This design was run with a modified .lib file in place of the original IHP SG13G2 PDK's. Gate delays, capacitances and power were changed (see the excerpt below), so these are not the results of the original IHP SG13G2. The PDK's .lef, .gds and wire RC files are unchanged.

## src/rtl/sram_bus_arbiter_pkg.sv

```systemverilog
// Shared definitions for the SRAM bus arbiter and its address mapper.
//   - FSM state encoding and bus-owner encoding
//   - kseg0/kseg1 segment constants and the byte-strobe width
//   - is_unmapped_seg(): true for the directly mapped kernel segments
package sram_bus_arbiter_pkg;

    localparam int BSEL_W = 4;

    typedef enum logic [1:0] {
        ST_IDLE = 2'd0,
        ST_ADDR = 2'd1,
        ST_DATA = 2'd2,
        ST_RESP = 2'd3
    } state_e;

    // OWN_INST is the all-zero encoding so the reset owner reads as 0
    typedef enum logic {
        OWN_INST = 1'b0,
        OWN_DATA = 1'b1
    } owner_e;

    localparam logic [2:0] KSEG0_SEG = 3'b100;
    localparam logic [2:0] KSEG1_SEG = 3'b101;
    localparam logic [2:0] PHYS_SEG  = 3'b000;

    function automatic logic is_unmapped_seg(input logic [2:0] seg);
        return (seg == KSEG0_SEG) || (seg == KSEG1_SEG);
    endfunction

endpackage

```

## src/rtl/sram_bus_arbiter_addr_map.sv

```systemverilog
// Combinational virtual-to-physical address mapper.
// kseg0/kseg1 addresses lose their top three bits; every other address
// passes through untouched.
//   vaddr_i : virtual address
//   paddr_o : physical address
module sram_bus_arbiter_addr_map
    import sram_bus_arbiter_pkg::*;
#(
    parameter int ADDR_W = 32
) (
    input  logic [ADDR_W-1:0] vaddr_i,
    output logic [ADDR_W-1:0] paddr_o
);

    // Strip the segment bits for the directly mapped kernel segments
    always_comb begin
        if (is_unmapped_seg(vaddr_i[ADDR_W-1 -: 3])) begin
            paddr_o = {PHYS_SEG, vaddr_i[ADDR_W-4:0]};
        end else begin
            paddr_o = vaddr_i;
        end
    end

endmodule

```

## src/rtl/sram_bus_arbiter.sv

```systemverilog
// Arbiter sharing one SRAM-like bus between instruction fetch and data memory.
// One transaction at a time runs through IDLE -> ADDR -> DATA -> RESP.
//   cpu_clk_50M, cpu_rst_n         : clock, async active-low reset
//   inst_req/inst_addr             : fetch request (level) and virtual address
//   inst_rdata/inst_ok             : fetched word and one-cycle valid pulse
//   dce/daddr/we/din               : data request, address, byte enables, store data
//   data_rdata/data_ok             : load word and one-cycle completion pulse
//   flush                          : pipeline flush, discards an inst response
//   stall_req                      : stall request to the pipeline controller
//   bus_req/wr/wstrb/addr/wdata    : bus request outputs (physical address)
//   bus_addr_ok/data_ok/rdata      : bus handshake and read data
module sram_bus_arbiter
    import sram_bus_arbiter_pkg::*;
#(
    parameter int ADDR_W = 32,
    parameter int DATA_W = 32
) (
    input  logic              cpu_clk_50M,
    input  logic              cpu_rst_n,
    input  logic              inst_req,
    input  logic [ADDR_W-1:0] inst_addr,
    output logic [DATA_W-1:0] inst_rdata,
    output logic              inst_ok,
    input  logic              dce,
    input  logic [ADDR_W-1:0] daddr,
    input  logic [BSEL_W-1:0] we,
    input  logic [DATA_W-1:0] din,
    output logic [DATA_W-1:0] data_rdata,
    output logic              data_ok,
    input  logic              flush,
    output logic              stall_req,
    output logic              bus_req,
    output logic              bus_wr,
    output logic [BSEL_W-1:0] bus_wstrb,
    output logic [ADDR_W-1:0] bus_addr,
    output logic [DATA_W-1:0] bus_wdata,
    input  logic              bus_addr_ok,
    input  logic              bus_data_ok,
    input  logic [DATA_W-1:0] bus_rdata
);

    state_e              state_q,      state_d;
    owner_e              owner_q,      owner_d;
    logic                drop_q,       drop_d;
    logic                bus_req_q,    bus_req_d;
    logic                bus_wr_q,     bus_wr_d;
    logic [BSEL_W-1:0]   bus_wstrb_q,  bus_wstrb_d;
    logic [ADDR_W-1:0]   bus_addr_q,   bus_addr_d;
    logic [DATA_W-1:0]   bus_wdata_q,  bus_wdata_d;
    logic [DATA_W-1:0]   inst_rdata_q, inst_rdata_d;
    logic [DATA_W-1:0]   data_rdata_q, data_rdata_d;
    logic                inst_ok_q,    inst_ok_d;
    logic                data_ok_q,    data_ok_d;

    logic [ADDR_W-1:0]   req_vaddr_s;
    logic [ADDR_W-1:0]   req_paddr_s;

    // dce wins the grant, so its address is the one presented to the mapper
    assign req_vaddr_s = dce ? daddr : inst_addr;

    sram_bus_arbiter_addr_map #(
        .ADDR_W (ADDR_W)
    ) u_addr_map (
        .vaddr_i (req_vaddr_s),
        .paddr_o (req_paddr_s)
    );

    // Next-state and datapath-register update for the bus sequencer
    always_comb begin
        state_d      = state_q;
        owner_d      = owner_q;
        bus_req_d    = bus_req_q;
        bus_wr_d     = bus_wr_q;
        bus_wstrb_d  = bus_wstrb_q;
        bus_addr_d   = bus_addr_q;
        bus_wdata_d  = bus_wdata_q;
        inst_rdata_d = inst_rdata_q;
        data_rdata_d = data_rdata_q;
        inst_ok_d    = 1'b0;
        data_ok_d    = 1'b0;

        // A flush while a fetch is in flight only marks its response for discard;
        // the bus transaction itself always runs to completion.
        if (flush && (owner_q == OWN_INST) && (state_q != ST_IDLE)) begin
            drop_d = 1'b1;
        end else begin
            drop_d = drop_q;
        end

        case (state_q)
            ST_IDLE: begin
                drop_d = 1'b0;
                if (!flush && (dce || inst_req)) begin
                    bus_req_d  = 1'b1;
                    bus_addr_d = req_paddr_s;
                    state_d    = ST_ADDR;
                    if (dce) begin
                        owner_d     = OWN_DATA;
                        bus_wr_d    = (we != {BSEL_W{1'b0}});
                        bus_wstrb_d = we;
                        bus_wdata_d = din;
                    end else begin
                        owner_d     = OWN_INST;
                        bus_wr_d    = 1'b0;
                        bus_wstrb_d = {BSEL_W{1'b0}};
                        bus_wdata_d = {DATA_W{1'b0}};
                    end
                end else begin
                    state_d = ST_IDLE;
                end
            end
            ST_ADDR: begin
                // data_ok in this cycle is ignored: the slave only answers after addr_ok
                if (bus_addr_ok) begin
                    bus_req_d = 1'b0;
                    state_d   = ST_DATA;
                end else begin
                    state_d = ST_ADDR;
                end
            end
            ST_DATA: begin
                if (bus_data_ok) begin
                    state_d = ST_RESP;
                    if (owner_q == OWN_DATA) begin
                        data_ok_d = 1'b1;
                        if (!bus_wr_q) begin
                            data_rdata_d = bus_rdata;
                        end else begin
                            data_rdata_d = data_rdata_q;
                        end
                    end else begin
                        inst_ok_d    = ~drop_d;
                        inst_rdata_d = bus_rdata;
                    end
                end else begin
                    state_d = ST_DATA;
                end
            end
            ST_RESP: begin
                drop_d  = 1'b0;
                state_d = ST_IDLE;
            end
            default: begin
                drop_d    = 1'b0;
                bus_req_d = 1'b0;
                state_d   = ST_IDLE;
            end
        endcase
    end

    // State and output registers; reset clears every visible output
    always_ff @(posedge cpu_clk_50M or negedge cpu_rst_n) begin
        if (!cpu_rst_n) begin
            state_q      <= ST_IDLE;
            owner_q      <= OWN_INST;
            drop_q       <= 1'b0;
            bus_req_q    <= 1'b0;
            bus_wr_q     <= 1'b0;
            bus_wstrb_q  <= {BSEL_W{1'b0}};
            bus_addr_q   <= {ADDR_W{1'b0}};
            bus_wdata_q  <= {DATA_W{1'b0}};
            inst_rdata_q <= {DATA_W{1'b0}};
            data_rdata_q <= {DATA_W{1'b0}};
            inst_ok_q    <= 1'b0;
            data_ok_q    <= 1'b0;
        end else begin
            state_q      <= state_d;
            owner_q      <= owner_d;
            drop_q       <= drop_d;
            bus_req_q    <= bus_req_d;
            bus_wr_q     <= bus_wr_d;
            bus_wstrb_q  <= bus_wstrb_d;
            bus_addr_q   <= bus_addr_d;
            bus_wdata_q  <= bus_wdata_d;
            inst_rdata_q <= inst_rdata_d;
            data_rdata_q <= data_rdata_d;
            inst_ok_q    <= inst_ok_d;
            data_ok_q    <= data_ok_d;
        end
    end

    assign bus_req    = bus_req_q;
    assign bus_wr     = bus_wr_q;
    assign bus_wstrb  = bus_wstrb_q;
    assign bus_addr   = bus_addr_q;
    assign bus_wdata  = bus_wdata_q;
    assign inst_rdata = inst_rdata_q;
    assign data_rdata = data_rdata_q;
    assign inst_ok    = inst_ok_q;
    assign data_ok    = data_ok_q;

    // Stall must follow a new request in the same cycle, so it is combinational;
    // it is gated with reset so every output reads 0 while reset is held.
    assign stall_req = cpu_rst_n & ((dce & ~data_ok_q) | (inst_req & ~inst_ok_q));

endmodule

```

## config.mk

```make
export PLATFORM = ihp-sg13g2
export DESIGN_NAME = sram_bus_arbiter
export DESIGN_NICKNAME = d
export VERILOG_FILES = /design/src/rtl/sram_bus_arbiter_pkg.sv /design/src/rtl/sram_bus_arbiter_addr_map.sv /design/src/rtl/sram_bus_arbiter.sv
export SDC_FILE = /design/constraint.sdc
export NUM_CORES = 1
export LEC_CHECK = 0
export ABC_AREA = 1
export BUFFER_PORTS_ARGS = -buffer_cell sg13g2_buf_2
export CORE_MARGIN = 17
export CORE_UTILIZATION = 50
export CTS_CLUSTER_SIZE = 5
export DETAILED_ROUTE_END_ITERATION = 8
export LIB_FILES = /design/modified/sg13g2_stdcell_typ_1p20V_25C.lib
export PLACE_DENSITY = 0.87
export SLEW_MARGIN = 15
export SYNTH_ARGS = -nofsm -noshare
export SYNTH_HDL_FRONTEND = slang
export SYNTH_HIERARCHICAL = 1
export SYNTH_SLANG_ARGS = --single-unit
```

## constraint.sdc

```tcl
create_clock -name cpu_clk_50M -period 1.04 [get_ports cpu_clk_50M]
set_input_delay 0.052 -clock cpu_clk_50M [delete_from_list [all_inputs] [get_ports cpu_clk_50M]]
set_output_delay 0.052 -clock cpu_clk_50M [all_outputs]
set_load 0.005 [all_outputs]
```

## ihp-sg13g2_excerpts/config.mk

```make
# From ihp-sg13g2/config.mk (excerpt)
# The design's config.mk overrides what is set with ?=.
export DONT_USE_CELLS += \
sg13g2_lgcp_1 \
sg13g2_sighold \
sg13g2_slgcp_1 \
sg13g2_dfrbp_2
export CORE_MARGIN ?= 17.5
export PLACE_DENSITY ?= 0.65
export MIN_ROUTING_LAYER    ?= Metal2
export MAX_ROUTING_LAYER    ?= Metal5
```

## ihp-sg13g2_excerpts/tech.lef

```lef
# From ihp-sg13g2/lef/sg13g2_tech.lef (excerpt)
LAYER Metal1
  TYPE ROUTING ;
  DIRECTION HORIZONTAL ;
  PITCH 0.42 ;
  WIDTH 0.16 ;
END Metal1
LAYER Metal2
  TYPE ROUTING ;
  DIRECTION VERTICAL ;
  PITCH 0.48 ;
  WIDTH 0.20 ;
END Metal2
LAYER Metal3
  TYPE ROUTING ;
  DIRECTION HORIZONTAL ;
  PITCH 0.42 ;
  WIDTH 0.20 ;
END Metal3
LAYER Metal4
  TYPE ROUTING ;
  DIRECTION VERTICAL ;
  PITCH 0.48 ;
  WIDTH 0.20 ;
END Metal4
LAYER Metal5
  TYPE ROUTING ;
  DIRECTION HORIZONTAL ;
  PITCH 0.42 ;
  WIDTH 0.20 ;
END Metal5
# From ihp-sg13g2/lef/sg13g2_stdcell.lef (excerpt)
SITE CoreSite
  CLASS CORE ;
  SIZE 0.48 BY 3.78 ;
END CoreSite
```

## ihp-sg13g2_excerpts/setRC.tcl

```tcl
# From ihp-sg13g2/setRC.tcl (excerpt)
# kohm/um and pF/um, for estimates until the routed wires are extracted.
set_layer_rc -layer Metal2 -resistance 2.53519E-03 -capacitance 1.69121E-04
set_layer_rc -layer Metal3 -resistance 1.54329E-03 -capacitance 1.82832E-04
set_layer_rc -layer Metal4 -resistance 6.31424E-04 -capacitance 1.66454E-04
set_layer_rc -layer Metal5 -resistance 6.84051E-04 -capacitance 8.57431E-05
set_wire_rc -signal -resistance 2.07259E-03 -capacitance 1.73072E-04
set_wire_rc -clock -resistance 2.48603E-03 -capacitance 1.44812E-04
```

## ihp-sg13g2_excerpts/modified/cells.lib

```liberty
/* modified .lib (not the original values) */
/* Excerpt of the modified library that the flow read. It holds, for a selection of cell families,
   the type with the most instances after synthesis of the first run. Some cells of the worst setup
   path after layout of the first run are included. Delay tables are given for some arcs of that
   path, cut to the rows and columns near its slews and loads. Of an arc's conditions, only those
   that set its delay on the path are kept. Further tables are examples, with their first few index
   points only. Other cells, attributes and tables are omitted. */
/* /design/modified/sg13g2_stdcell_typ_1p20V_25C.lib (modified) */
library (sg13g2_stdcell_typ_1p20V_25C) {
  delay_model : table_lookup;
  capacitive_load_unit (1,pf);
  leakage_power_unit : "1pW";
  time_unit : "1ns";
  voltage_unit : "1V";
  nom_voltage : 1.2;
  power_lut_template (POWER_7x7ds1) {
    variable_1 : input_transition_time;
    variable_2 : total_output_net_capacitance;
  }
  lu_table_template (TIMING_DELAY_7x7ds1) {
    variable_1 : input_net_transition;
    variable_2 : total_output_net_capacitance;
  }
  power_lut_template (passive_POWER_7x1ds1) {
    variable_1 : input_transition_time;
  }
  cell (sg13g2_a21oi_1) {
    area : 9.072;
    cell_leakage_power : 223.23;
    pin (Y) {
      direction : "output";
      function : "!((A1*A2)+B1)";
      timing () {
        related_pin : "B1";
        timing_sense : negative_unate;
        timing_type : combinational;
        when : "(A1 * !A2)";
        cell_fall (TIMING_DELAY_7x7ds1) {
          index_1 ("0.0186, 0.0966, 0.174, 0.3294");
          index_2 ("0.001, 0.0234");
          values ( \
            "0.0204802, 0.0684049", \
            "0.0405246, 0.110881", \
            "0.051191, 0.142617", \
            "0.0649185, 0.190216" \
          );
        }
      }
      internal_power () {
        related_pin : "B1";
        rise_power (POWER_7x7ds1) {
          index_1 ("0.0186, 0.0966, 0.174");
          index_2 ("0.001, 0.0234, 0.039");
          values ( \
            "0.00163154, 0.00195706, 0.00192703", \
            "0.00158829, 0.00177601, 0.00181095", \
            "0.00170033, 0.00172032, 0.0017636" \
          );
        }
      }
    }
    pin (A1) {
      direction : "input";
      capacitance : 0.00370712;
      rise_capacitance : 0.00367268;
      fall_capacitance : 0.00374156;
    }
    pin (A2) {
      direction : "input";
      capacitance : 0.00375087;
      rise_capacitance : 0.00380786;
      fall_capacitance : 0.00369389;
    }
    pin (B1) {
      direction : "input";
      capacitance : 0.0035403;
      rise_capacitance : 0.00362702;
      fall_capacitance : 0.00345358;
    }
  }
  cell (sg13g2_and2_2) {
    area : 10.8864;
    pin (X) {
      direction : "output";
      function : "(A*B)";
      timing () {
        related_pin : "B";
        timing_sense : positive_unate;
        timing_type : combinational;
        cell_rise (TIMING_DELAY_7x7ds1) {
          index_1 ("0.0186, 0.0966");
          index_2 ("0.001, 0.0468");
          values ( \
            "0.0768797, 0.146154", \
            "0.106788, 0.17669" \
          );
        }
      }
    }
    pin (A) {
      direction : "input";
      capacitance : 0.0026148;
      rise_capacitance : 0.00261892;
      fall_capacitance : 0.00261067;
    }
    pin (B) {
      direction : "input";
      capacitance : 0.00262982;
      rise_capacitance : 0.00268975;
      fall_capacitance : 0.00256988;
    }
  }
  cell (sg13g2_and3_1) {
    area : 12.7008;
    cell_leakage_power : 211.193;
    pin (X) {
      direction : "output";
      function : "(A*B*C)";
    }
    pin (A) {
      direction : "input";
      capacitance : 0.00261179;
      rise_capacitance : 0.00260446;
      fall_capacitance : 0.00261911;
    }
    pin (B) {
      direction : "input";
      capacitance : 0.00258984;
      rise_capacitance : 0.00263323;
      fall_capacitance : 0.00254646;
    }
    pin (C) {
      direction : "input";
      capacitance : 0.00259815;
      rise_capacitance : 0.00265391;
      fall_capacitance : 0.0025424;
    }
  }
  cell (sg13g2_buf_1) {
    area : 7.2576;
    cell_leakage_power : 140.103;
    pin (X) {
      direction : "output";
      function : "A";
    }
    pin (A) {
      direction : "input";
      capacitance : 0.00307821;
      rise_capacitance : 0.00311811;
      fall_capacitance : 0.00303831;
    }
  }
  cell (sg13g2_buf_8) {
    area : 23.5872;
    pin (X) {
      direction : "output";
      function : "A";
      timing () {
        related_pin : "A";
        timing_sense : positive_unate;
        timing_type : combinational;
        cell_fall (TIMING_DELAY_7x7ds1) {
          index_1 ("0.0186, 0.0966, 0.174");
          index_2 ("0.001, 0.1872, 0.312");
          values ( \
            "0.0605192, 0.123441, 0.15773", \
            "0.0961901, 0.160273, 0.19462", \
            "0.11994, 0.1861, 0.220461" \
          );
        }
      }
    }
    pin (A) {
      direction : "input";
      capacitance : 0.0116495;
      rise_capacitance : 0.011844;
      fall_capacitance : 0.0114549;
    }
  }
  cell (sg13g2_dfrbpq_1) {
    area : 48.9888;
    cell_leakage_power : 699.407;
    pin (Q) {
      direction : "output";
      function : "IQ";
    }
    pin (CLK) {
      direction : "input";
      capacitance : 0.00423761;
      rise_capacitance : 0.00454311;
      fall_capacitance : 0.0038812;
      internal_power () {
        rise_power (passive_POWER_7x1ds1) {
          index_1 ("0.0186, 0.0966, 0.174");
          values ( \
            "0.00905838, 0.00874161, 0.00876326" \
          );
        }
      }
    }
    pin (D) {
      direction : "input";
      capacitance : 0.00217202;
      rise_capacitance : 0.00215658;
      fall_capacitance : 0.00218747;
    }
    pin (RESET_B) {
      direction : "input";
      capacitance : 0.00778259;
      rise_capacitance : 0.00779778;
      fall_capacitance : 0.00776992;
    }
    ff (IQ,IQN) {
      clear : "RESET_B'";
      clocked_on : "CLK";
      next_state : "D";
    }
  }
  cell (sg13g2_dfrbpq_2) {
    area : 50.8032;
    pin (Q) {
      direction : "output";
      function : "IQ";
      timing () {
        related_pin : "CLK";
        timing_sense : non_unate;
        timing_type : rising_edge;
        cell_rise (TIMING_DELAY_7x7ds1) {
          index_1 ("0.0186, 0.0966");
          index_2 ("0.001, 0.0468");
          values ( \
            "0.165804, 0.236853", \
            "0.202978, 0.274017" \
          );
        }
      }
    }
    pin (CLK) {
      direction : "input";
      capacitance : 0.00425196;
      rise_capacitance : 0.00455798;
      fall_capacitance : 0.00389494;
    }
    pin (D) {
      direction : "input";
      capacitance : 0.00217762;
      rise_capacitance : 0.00216239;
      fall_capacitance : 0.00219286;
    }
    pin (RESET_B) {
      direction : "input";
      capacitance : 0.00785;
      rise_capacitance : 0.00786585;
      fall_capacitance : 0.0078368;
    }
    ff (IQ,IQN) {
      clear : "RESET_B'";
      clocked_on : "CLK";
      next_state : "D";
    }
  }
  cell (sg13g2_inv_1) {
    area : 5.4432;
    cell_leakage_power : 85.6844;
    pin (Y) {
      direction : "output";
      function : "!(A)";
    }
    pin (A) {
      direction : "input";
      capacitance : 0.00352696;
      rise_capacitance : 0.00359062;
      fall_capacitance : 0.00346332;
    }
  }
  cell (sg13g2_inv_2) {
    area : 7.2576;
    pin (Y) {
      direction : "output";
      function : "!(A)";
      timing () {
        related_pin : "A";
        timing_sense : negative_unate;
        timing_type : combinational;
        cell_fall (TIMING_DELAY_7x7ds1) {
          index_1 ("0.0186, 0.0966");
          index_2 ("0.001, 0.0468, 0.078");
          values ( \
            "0.0214555, 0.088867, 0.131633", \
            "0.0424304, 0.145389, 0.19225" \
          );
        }
      }
    }
    pin (A) {
      direction : "input";
      capacitance : 0.0069801;
      rise_capacitance : 0.00710497;
      fall_capacitance : 0.00685522;
    }
  }
  cell (sg13g2_mux2_1) {
    area : 18.144;
    cell_leakage_power : 470.507;
    pin (X) {
      direction : "output";
      function : "(!S*A0)+(S*A1)";
      timing () {
        related_pin : "A0";
        timing_sense : positive_unate;
        timing_type : combinational;
        cell_rise (TIMING_DELAY_7x7ds1) {
          index_1 ("0.0186, 0.0966, 0.174");
          index_2 ("0.001, 0.0234, 0.039");
          values ( \
            "0.0668757, 0.126655, 0.16423", \
            "0.0969375, 0.156998, 0.194655", \
            "0.117394, 0.178211, 0.215989" \
          );
        }
      }
      internal_power () {
        related_pin : "S";
        rise_power (POWER_7x7ds1) {
          index_1 ("0.0186, 0.0966");
          index_2 ("0.001, 0.0234");
          values ( \
            "0.00535529, 0.00557985", \
            "0.0053014, 0.00551457" \
          );
        }
      }
    }
    pin (A0) {
      direction : "input";
      capacitance : 0.00400399;
      rise_capacitance : 0.00406513;
      fall_capacitance : 0.00394284;
    }
    pin (A1) {
      direction : "input";
      capacitance : 0.00415384;
      rise_capacitance : 0.00421474;
      fall_capacitance : 0.00409294;
    }
    pin (S) {
      direction : "input";
      capacitance : 0.00727245;
      rise_capacitance : 0.00733909;
      fall_capacitance : 0.0072058;
    }
  }
  cell (sg13g2_nand2b_2) {
    area : 14.5152;
    cell_leakage_power : 280.706;
    pin (Y) {
      direction : "output";
      function : "!(!A_N*B)";
      timing () {
        related_pin : "B";
        timing_sense : negative_unate;
        timing_type : combinational;
        cell_fall (TIMING_DELAY_7x7ds1) {
          index_1 ("0.0186, 0.0966, 0.174");
          index_2 ("0.001, 0.0468, 0.078");
          values ( \
            "0.0371203, 0.17428, 0.264354", \
            "0.0655403, 0.230008, 0.321099", \
            "0.0813286, 0.278444, 0.375083" \
          );
        }
      }
    }
    pin (A_N) {
      direction : "input";
      capacitance : 0.00290358;
      rise_capacitance : 0.00294636;
      fall_capacitance : 0.00286081;
    }
    pin (B) {
      direction : "input";
      capacitance : 0.00741267;
      rise_capacitance : 0.00753506;
      fall_capacitance : 0.00729028;
    }
  }
  cell (sg13g2_nor2_1) {
    area : 7.2576;
    cell_leakage_power : 142.628;
    pin (Y) {
      direction : "output";
      function : "!(A+B)";
      timing () {
        related_pin : "B";
        timing_sense : negative_unate;
        timing_type : combinational;
        cell_rise (TIMING_DELAY_7x7ds1) {
          index_1 ("0.0186, 0.0966");
          index_2 ("0.001, 0.0234, 0.039");
          values ( \
            "0.0414691, 0.196424, 0.301833", \
            "0.0682324, 0.23773, 0.343256" \
          );
        }
      }
    }
    pin (A) {
      direction : "input";
      capacitance : 0.00322312;
      rise_capacitance : 0.00319291;
      fall_capacitance : 0.00325333;
    }
    pin (B) {
      direction : "input";
      capacitance : 0.0030942;
      rise_capacitance : 0.00317234;
      fall_capacitance : 0.00301606;
    }
  }
  cell (sg13g2_o21ai_1) {
    area : 9.072;
    cell_leakage_power : 201.358;
    pin (Y) {
      direction : "output";
      function : "!((A1+A2)*B1)";
      timing () {
        related_pin : "A1";
        timing_sense : negative_unate;
        timing_type : combinational;
        cell_rise (TIMING_DELAY_7x7ds1) {
          index_1 ("0.0186, 0.0966");
          index_2 ("0.001, 0.0234");
          values ( \
            "0.0888992, 0.297424", \
            "0.126813, 0.340523" \
          );
        }
      }
    }
    pin (A1) {
      direction : "input";
      capacitance : 0.00384357;
      rise_capacitance : 0.00394917;
      fall_capacitance : 0.00373797;
    }
    pin (A2) {
      direction : "input";
      capacitance : 0.00380828;
      rise_capacitance : 0.0040214;
      fall_capacitance : 0.00359517;
    }
    pin (B1) {
      direction : "input";
      capacitance : 0.00365898;
      rise_capacitance : 0.00376157;
      fall_capacitance : 0.00355639;
    }
  }
  cell (sg13g2_or4_1) {
    area : 14.5152;
    cell_leakage_power : 309.031;
    pin (X) {
      direction : "output";
      function : "(A+B+C+D)";
      timing () {
        related_pin : "A";
        timing_sense : positive_unate;
        timing_type : combinational;
        cell_rise (TIMING_DELAY_7x7ds1) {
          index_1 ("0.0186, 0.0966");
          index_2 ("0.001, 0.0234, 0.039");
          values ( \
            "0.068901, 0.139935, 0.185004", \
            "0.112843, 0.18372, 0.228804" \
          );
        }
      }
    }
    pin (A) {
      direction : "input";
      capacitance : 0.00333833;
      rise_capacitance : 0.00335532;
      fall_capacitance : 0.00332134;
    }
    pin (B) {
      direction : "input";
      capacitance : 0.00322132;
      rise_capacitance : 0.0032666;
      fall_capacitance : 0.00317606;
    }
    pin (C) {
      direction : "input";
      capacitance : 0.00317906;
      rise_capacitance : 0.00324483;
      fall_capacitance : 0.00311331;
    }
    pin (D) {
      direction : "input";
      capacitance : 0.00307315;
      rise_capacitance : 0.00320768;
      fall_capacitance : 0.00293863;
    }
  }
}
```

# results with the modified .lib
## After elaboration in Yosys (flattened, before gate mapping)

Index checks and enable logic that the tools add are counted.

- Multiplexer cells: 21
- Equal/unequal tests: 7
- Reduce and logical (&&, ||, !) cells: 15
- Bitwise gates (word level): 9

Operators by type and width:

| operator | count |
|---|---|
| two-way mux 32 bit | 3 |
| two-way mux 1 bit | 14 |
| one-hot mux 2 bit (4 select lines) | 1 |
| == test 3 bit, second input constant | 2 |
| AND reduction 3 bit | 2 |
| inverter 1 bit | 5 |
| == test 2 bit, second input constant | 2 |
| two-way mux 4 bit | 1 |
| inequality test 2 bit, second input constant | 2 |
| AND reduction 4 bit | 1 |
| nonzero test 2 bit | 2 |
| nonzero test 4 bit | 1 |
| AND 1 bit | 3 |
| logical AND 1 bit | 3 |
| == test 2 x 1 -> 1 bit, second input constant | 1 |
| zero test 2 bit | 1 |
| logical OR 1 bit | 2 |
| two-way mux 2 bit | 1 |
| one-hot mux 1 bit (2 select lines) | 1 |
| AND reduction 2 bit | 1 |
| OR reduction 2 bit | 1 |
| zero test 1 bit | 1 |
| bitwise OR 1 bit | 1 |

- Bits in registers: 140
- Bits of input ports: 139

## Longest topological paths before layout

Gate-level depths: netlist of the first run.

- Word-level depth: 8
- Gate-level depth with buffers: 8
- Depth with buffers taken out: 6

## Hierarchy

The synthesis of the first run kept the hierarchy.

Modules (own cells, without submodules):

| module | sequential area each (um2) | area an instance (um2) | instances | cells an instance |
|---|---|---|---|---|
| sram_bus_arbiter | 6,858.4 | 11,142.6 | 1 | 575 |
| sram_bus_arbiter_addr_map | 0.0 | 255.8 | 1 | 34 |

## Worst setup path after synthesis of the first run

OpenSTA, ideal clock, no wires.

- Kind: register to register
- From: register state_q[0]
- To: register data_rdata_q[10], in the netlist data_rdata[10]
- Buffers on the path: 3
- Data arrival time: 801 ps
- Setup slack: 115 ps
- Required time: 917 ps
- Period minus slack after synthesis: 925 ps
- Cell stages (with the launch flop): 8
- Cells stage by stage: dfrbpq_1 > inv_1 > and4_1 > buf_1 > buf_4 > buf_2 > a21oi_1 > nor2_1

- Longest elaborated chain between the ends: 2

Ends and longest elaborated chain:

| what | line | text |
|---|---|---|
| start: declaration | sram_bus_arbiter.sv:42 | `state_e state_q, state_d;` |
| start signal: assignment | sram_bus_arbiter.sv:167 | `state_q <= state_d;` |
| == test 2 bit | sram_bus_arbiter.sv:90 | `case (state_q)` |
| AND reduction 4 bit (no line) | -- |  |
| end signal: assignment | sram_bus_arbiter.sv:163 | `data_rdata_q <= {DATA_W{1'b0}};` |
| end signal: assignment | sram_bus_arbiter.sv:176 | `data_rdata_q <= data_rdata_d;` |
| end: declaration | sram_bus_arbiter.sv:51 | `logic [DATA_W-1:0] data_rdata_q, data_rdata_d;` |

Every way passes these cells.
A chain may end at the register's enable or synchronous reset.

## Worst setup path in the final report of the first run

- From: register state_q[1]
- To: register inst_rdata_q[18], in the netlist inst_rdata[18]

- Longest elaborated chain between the ends: 2

Ends and longest elaborated chain:

| what | line | text |
|---|---|---|
| == test 2 bit | sram_bus_arbiter.sv:90 |  |
| AND reduction 3 bit (no line) | -- |  |
| end signal: assignment | sram_bus_arbiter.sv:162 | `inst_rdata_q <= {DATA_W{1'b0}};` |
| end signal: assignment | sram_bus_arbiter.sv:175 | `inst_rdata_q <= inst_rdata_d;` |
| end: declaration | sram_bus_arbiter.sv:50 | `logic [DATA_W-1:0] inst_rdata_q, inst_rdata_d;` |

Every way passes these cells.

## The excerpt's cells in the synthesized netlist of the first run

Cells by type:

| cell type | count | total area (um2) |
|---|---|---|
| dfrbpq_1 | 140 | 6,858.4 |
| inv_1 | 111 | 604.2 |
| a21oi_1 | 69 | 626.0 |
| nor2_1 | 66 | 479.0 |
| mux2_1 | 64 | 1,161.2 |
| buf_1 | 44 | 319.3 |
| and3_1 | 32 | 406.4 |
| inv_2 | 4 | 29.0 |
| buf_8 | 3 | 70.8 |
| o21ai_1 | 2 | 18.1 |
| nand2b_2 | 1 | 14.5 |
| or4_1 | 1 | 14.5 |
| types not in the excerpt (11) | 72 | 796.9 |
| total | 609 | 11,398.5 |

## Slew, load and delay along the final worst setup path of the first run

With extracted wires. A load is pins plus wire; the timer also models wire resistance, so a delay can differ from the table's value at that load.

- Kind: register to register
- Clock arrival at the launching flip-flop: 0.3883 ns

Arc by arc:

| cell type | arc | transitions | input wire delay (ns) | input slew (ns) | output load (pF) | cell delay (ns) |
|---|---|---|---|---|---|---|
| dfrbpq_2 | CLK to Q | rise to rise | 0.0000 | 0.0262 | 0.0252 | 0.2067 |
| inv_2 | A to Y | rise to fall | 0.0004 | 0.0620 | 0.0097 | 0.0496 |
| nor2_2 | A to Y | fall to rise | 0.0001 | 0.0339 | 0.0099 | 0.0832 |
| and2_2 | B to X | rise to rise | 0.0001 | 0.0714 | 0.0159 | 0.1196 |
| nand2b_2 | B to Y | rise to fall | 0.0003 | 0.0439 | 0.0279 | 0.1318 |
| buf_8 | A to X | fall to fall | 0.0004 | 0.1292 | 0.0469 | 0.1216 |
| buf_1 | A to X | fall to fall | 0.0013 | 0.0342 | 0.0160 | 0.0925 |
| nor2_1 | B to Y | fall to rise | 0.0001 | 0.0557 | 0.0081 | 0.1057 |
| a21oi_1 | B1 to Y | rise to fall | 0.0001 | 0.1023 | 0.0065 | 0.0590 |

- Data arrival time: 1.3610 ns
- Required time: 1.3089 ns
- Setup slack: -0.0521 ns

# results with the modified .lib
==> results of run 1 <==
## state kept, by name (all words and copies together), names as in the netlist
name / cells
owner_q: 1
bus_wr: 1
bus_wstrb: 4
inst_rdata: 32
inst_ok: 1
data_rdata: 32
bus_wdata: 32
bus_addr: 32
state_q: 2
bus_req: 1
drop_q: 1
data_ok: 1
## final timing paths
path                                                start                          to  cells past startpoint
max in group asynchronous                       cpu_rst_n  data_rdata[11]$_DFFE_PN0P_                      3
worst max register to register       state_q[1]$_DFF_PN0_  inst_rdata[18]$_DFFE_PN0P_                      8
worst min register to register  data_rdata[8]$_DFFE_PN0P_   data_rdata[8]$_DFFE_PN0P_                      2
worst min-delay path                            cpu_rst_n    bus_addr[23]$_DFFE_PN0P_                      2
min in group cpu_clk_50M                        daddr[31]    bus_addr[31]$_DFFE_PN0P_                      4
worst max-delay path                 state_q[1]$_DFF_PN0_  inst_rdata[18]$_DFFE_PN0P_                      8
## repair_timing
action / in CTS / in global routing
endpoints found under the hold margin: 137 / 0
setup buffers: 2 / 7
resized for setup: 18 / 82
pin swaps: 4 / 10
hold buffers: 136 / 0
endpoints found under the setup margin: 101 / 104
gates cloned: 0 / 0
## cell families after synthesis
| logic type | share of synthesized area |
|---|---|
| buffers and inverters | 0.111 |
| flip-flops | 0.602 |
| AO/OA/AOI/OAI | 0.0954 |
| AND/OR/NAND/NOR | 0.0903 |
| multiplexers | 0.102 |
## per-layer routing
| metal | global-route usage | part of all wire |
|---|---|---|
| Metal5 | 0 | 0 |
| Metal2 | 0.395 | 0.56 |
| Metal3 | 0.177 | 0.36 |
| Metal4 | 0.0181 | 0.083 |
## stage by stage
step	total power, mW	setup TNS, ps	cell area, sq um	hold slack (ps)	setup WS [ps]
floorplan	11.5	0	11400	148	115
global placement	14.1	0	14300	244	8.94
detailed placement	14.4	-1850	14300	246	-69.9
CTS	21.2	-16.7	18300	16.4	-11.9
global route	22.9	-1650	18800	19.3	-95.5
finish	22.0	-281	18800	21.5	-52.1
## final cells by class
cell class	count	area, sq um
sequential	140	6860
fill	640	3400
inverter	115	642
multi-input combinational	286	3430
timing repair buffer	514	6140
clock buffer	61	1680
## worst reg2reg max path: stages (launching register included)
cell and delay, ps:
dfrbpq_2 210, inv_2 50, nor2_2 80, and2_2 120, nand2b_2 130, buf_8 120
buf_1 90, nor2_1 110, a21oi_1 60
## layout by cell type, fill, tap and decap left out, drive strengths merged, types with 3 or more instances in the layout
| cell | count |
|---|---|
| nor2b | 3 |
| and3 | 32 |
| and2 | 3 |
| a22oi | 37 |
| a21oi | 71 |
| mux2 | 64 |
| inv | 115 |
| nor2 | 68 |
| dlygate4sd3 | 136 |
| dfrbpq | 140 |
| buf | 439 |
## power by group through the flow
stage                     Sequential, mW  Clock (mW)  Combinational [mW]
after global routing                10.0        6.74                6.12
after detailed placement            9.71           0                4.65
after floorplan                     9.50           0                1.96
after CTS                           9.73        6.39                5.05
final                               9.90        6.44                5.67
after global placement              9.65           0                4.47
==> metrics.yaml, run 1 <==
pwr:
  powerDensity_nw_per_um2: 1170
  p_clk_frac: 0.293
  swShare: 0.321
  p_leak_nw: 694
  pwr-share-comb: 0.258
  pwr-share-seq: 0.450
  p_int_mw: 15.0
  power.switching_mw: 7.06
  ir_worst_vdd_uv: 21900
global_route:
  grt_usage: 0.141
  grt_pass1_wl_mm: 53.1
  antenna_found_initial: 0
  grt_overflow: 0
  grt_pass1_vias: 6425
  grt_max_degree: 17
synth:
  syn_area_per_cell_sq_um: 18.7
  synthesis.nets: 748
  synth_top_area_frac: 0.602
  ys_seq_area_frac: 0.602
  yosysTopAreaCell: "dfrbpq_1"
  synth_seq_cells: 140
  synthDistinctLibCells: 23
  ys.flop_type: "dfrbpq_1"
  yosysMostFrequentCell: "dfrbpq_1"
  syn_area_sq_um: 11400
  synthTopCellsByArea: "dfrbpq_1 60%, mux2_1 10%, a21oi_1 5.5%"
  synth_cells: 609
  yosysWarnings: 4
  synth_top_cells_by_count: "140 x dfrbpq_1, 111 x inv_1, 69 x a21oi_1, 66 x nor2_1, 64 x mux2_1"
drt:
  avgRoutedWirePerCell_microns: 34.4
  dr.first_iter.drc_count: 636
  routed-wl-metal4_mm: 3.20
  remaining_drc_errors: 0
  vias: 6768
  metal3_length_mm: 13.8
  postRouteAntennaNets: 0
  viasPerCell: 6.06
  wl_mm: 38.4
  dr.pass1.iters: 4
  wirelength_metal2_mm: 21.4
worst_setup_path:
  critPathMaxFanout: 8
  critPathBufInv: 3
  r2r_slack_ps: -50
  start_kind: "flop"
  required_ps: 1310
  worstSetupPathType: "flop to flop"
  cp_cell_sequence: "inv_2 -> nor2_2 -> and2_2 -> nand2b_2 -> buf_8 -> buf_1 -> nor2_1 -> a21oi_1"
  crit_family: "simple AND/OR/NAND/NOR gates"
  critPathSlowestCell: "dfrbpq_2"
  arrival_ps: 1360
  max_stage_delay_ps: 210
  endpoint_kind: "flop"
clock_network:
  cts_inserted_buffers: 49
  clock-sinks: 140
  insertion_delay_ps: 400
  h-tree-depth: 5
  cts_root_buffer: "buf_8"
  clkSlewWorstSetupHoldPaths_ps: 30
  cts_tree: "built"
  cts_buffer_depth: 3
floorplanning:
  core_sq_um: 22100
  die_w_microns: 185
  dieArea_sq_um: 34200
  chipHeight_microns: 185
  start_util: 0.515
  nWellTaps: 0
  pin_count: 276
  rows: 39
timing:
  worst_slew_pin_slew_ps: 322
  drv_fanout: 1
  fmax_mhz: 916
  min_period_ps: 1090
  finalWorstSetupSlack_ps: -52.1
  skew_ps: 11.2
  rsz0062_at_grt: "yes"
  hold_viol: 0
  finalCritPeriodShare: 1.05
  setup_violations: 15
  maxSlewHeadroom: 0.872
  maxSlewViolCount: 0
placed_design:
  gp_congestion: 0.579
  portBuffers: 275
  place_inst: 910
  dp_hpwl_mm: 21.6
finish:
  layout.nets: 1245
  layout.cells.non_filler: 1116
  area_growth_pct: 64.5
  antenna_cells: 0
  fin_util: 0.847
  layout-drive-gt1-share: 0.416
min_path:
  hp-class: "input port to async pin"
status:
  status: "finished with violations"
  violations: "fanout limit, setup timing"
flow_run:
  cap_violations: 0
No activity file was read; power rests on OpenSTA's default activity.
==> run 2, diff against run 1 <==
CORE_UTILIZATION = 49   (was 50)
PLACE_DENSITY = 0.85   (was 0.87)
SYNTH_HIERARCHICAL = not set   (was 1)
# results with the modified .lib
==> metrics.yaml, run 2 <==
status:
  status: "finished with violations"
  violations: "fanout limit, setup timing"
worst_setup_path:
  rr_startpoint: "state_q[0]$_DFF_PN0_"
  worstSetupPathType: "flop to flop"
  start_kind: "flop"
  endpoint_kind: "flop"
  required_ps: 1310
  cp_common_cell: "buf_16"
  path_depth: 8
  crit_path_end: "bus_wdata[12]$_DFFE_PN0P_"
  r2r_cells: 8
  max_stage_delay_ps: 190
  critPathBufInv: 5
  r2r_end: "bus_wdata[12]$_DFFE_PN0P_"
  crit_start: "state_q[0]$_DFF_PN0_"
  crit_family: "buffers and inverters"
  arrival_ps: 1320
  r2r_slack_ps: -7
  cp_cell_sequence: "nor2_2 -> inv_2 -> nor3_2 -> buf_8 -> buf_16 -> buf_16 -> a22oi_1 -> inv_1"
  critPathSlowestCell: "dfrbpq_2"
  critPathMaxFanout: 8
placed_design:
  dp_hpwl_mm: 21.6
  place_inst: 991
  portBuffers: 275
  gp_congestion: 0.556
clock_network:
  clkSlewWorstSetupHoldPaths_ps: 30
  cts_inserted_buffers: 49
  cts_root_buffer: "buf_8"
  cts_tree: "built"
  insertion_delay_ps: 400
  h-tree-depth: 5
  clock-sinks: 140
  cts_buffer_depth: 3
timing:
  maxSlewHeadroom: 0.878
  min_period_ps: 1050
  setup_violations: 1
  drv_fanout: 1
  fmax_mhz: 955
  worst_hold_slack_ps: 103
  skew_ps: 7.87
  maxSlewViolCount: 0
  finalWorstSetupSlack_ps: -7.39
  hold_viol: 0
  worst_slew_pin_slew_ps: 307
  rsz0062_at_grt: "yes"
  finalCritPeriodShare: 1.01
synth:
  synthesis.nets: 795
  synthDistinctLibCells: 24
  yosysTopAreaCell: "dfrbpq_1"
  ys_seq_area_frac: 0.611
  synth_top_area_frac: 0.611
  synth_seq_cells: 140
  ys.flop_type: "dfrbpq_1"
  synthTopCellsByArea: "dfrbpq_1 61%, a21oi_1 11%, nor2_1 6.6%"
  syn_area_sq_um: 11200
  synth_cells: 656
  synth_top_cells_by_count: "140 x dfrbpq_1, 131 x a21oi_1, 116 x inv_1, 102 x nor2_1, 37 x a22oi_1"
  yosysMostFrequentCell: "dfrbpq_1"
  syn_area_per_cell_sq_um: 17.1
  yosysWarnings: 1
drt:
  postRouteAntennaNets: 0
  remaining_drc_errors: 0
  vias: 7009
  dr.first_iter.drc_count: 595
  avgRoutedWirePerCell_microns: 30.5
  wl_mm: 36.2
  viasPerCell: 5.91
  dr.pass1.iters: 5
finish:
  layout.nets: 1315
  antenna_cells: 0
  multi_input_area_sq_um: 3280
  fillers: 704
  fin_util: 0.825
  layout-drive-gt1-share: 0.347
  area_growth_pct: 63.4
  regArea_sq_um: 6860
  final_cell_mix: "299 x buf_2, 138 x dfrbpq_1, 133 x dlygate4sd3_1"
  mostFrequentLayoutCell: "buf_2"
  layout.cells.non_filler: 1186
floorplanning:
  rows: 39
  pin_count: 276
  nWellTaps: 0
  dieArea_sq_um: 34400
  chipHeight_microns: 185
  die_w_microns: 185
  start_util: 0.505
  core_sq_um: 22200
pwr:
  p_leak_nw: 721
  ir_worst_vdd_uv: 18900
  powerDensity_nw_per_um2: 1170
min_path:
  hp-class: "input port to flop"
flow_run:
  cap_violations: 0
global_route:
  antenna_found_initial: 0
  grt_pass1_wl_mm: 52.9
  grt_overflow: 0
  grt_pass1_vias: 6871
  grt_usage: 0.138
  grt_max_degree: 17
run 2: area by class of cell:
class / count / share of cell area
flip-flops and latches: 140 / 0.374
repair buffers: 513 / 0.320
multi-input cells: 354 / 0.179
clock buffers: 61 / 0.0915
inverters: 118 / 0.0354
run 2: stage by stage:
stage,setup WS [ps],setup TNS (ps),cell area (sq um),total power [mW]
after CTS,5.14,0,18200,21.0
after global placement,19.5,0,14400,14.1
after detailed placement,-1.77,-1.77,14400,14.3
after floorplan,120,0,11200,11.4
after global routing,-70.5,-1180,18300,22.4
final,-7.39,-7.39,18300,21.5
run 2: power by group:
group          switching [mW]  internal (mW)  total (mW)
Combinational            3.12           2.21        5.33
Clock                    2.64           3.80        6.43
Sequential               1.09           8.65        9.73
Total                    6.85           14.7        21.5
run 2: cell families after synthesis:
group	share of synthesized area
flip-flops	0.611
buffers and inverters	0.101
AND/OR/NAND/NOR	0.144
AO/OA/AOI/OAI	0.145
run 2: timing repair:
item	CTS	global route
setup buffers	0	1
resized for setup	1	26
hold endpoints to repair	141	0
hold buffers	133	0
endpoints found under the setup margin	1	94
pin swaps	0	10
run 2: worst min path at each step:
| stage | start | end | cells after the start |
|---|---|---|---|
| 6_report | inst_addr[30] | bus_addr[30]$_DFFE_PN0P_ | 5 |
| 5_1_grt | inst_addr[30] | bus_addr[30]$_DFFE_PN0P_ | 5 |
| 4_1_cts | inst_addr[30] | bus_addr[30]$_DFFE_PN0P_ | 5 |
| 3_5_place_dp | bus_addr_ok | state_q[0]$_DFF_PN0_ | 2 |
| 3_3_place_gp | bus_addr_ok | state_q[0]$_DFF_PN0_ | 2 |
| 2_1_floorplan | cpu_rst_n | bus_addr[0]$_DFFE_PN0P_ | 0 |
run 2: tightest hold or removal path, cell delays in order:
cell	delay (ps)
buf_2	60
a21oi_1	120
nor2_1	90
a21oi_1	50
inv_1	60
run 2: routing by layer:
layer   track usage  up-vias  wire length [microns]
Metal5            0        -                     24
Metal4       0.0219        6                   3230
Metal3        0.175      393                  13300
Metal2        0.380     3337                  19600
Metal1            -     3273                      -
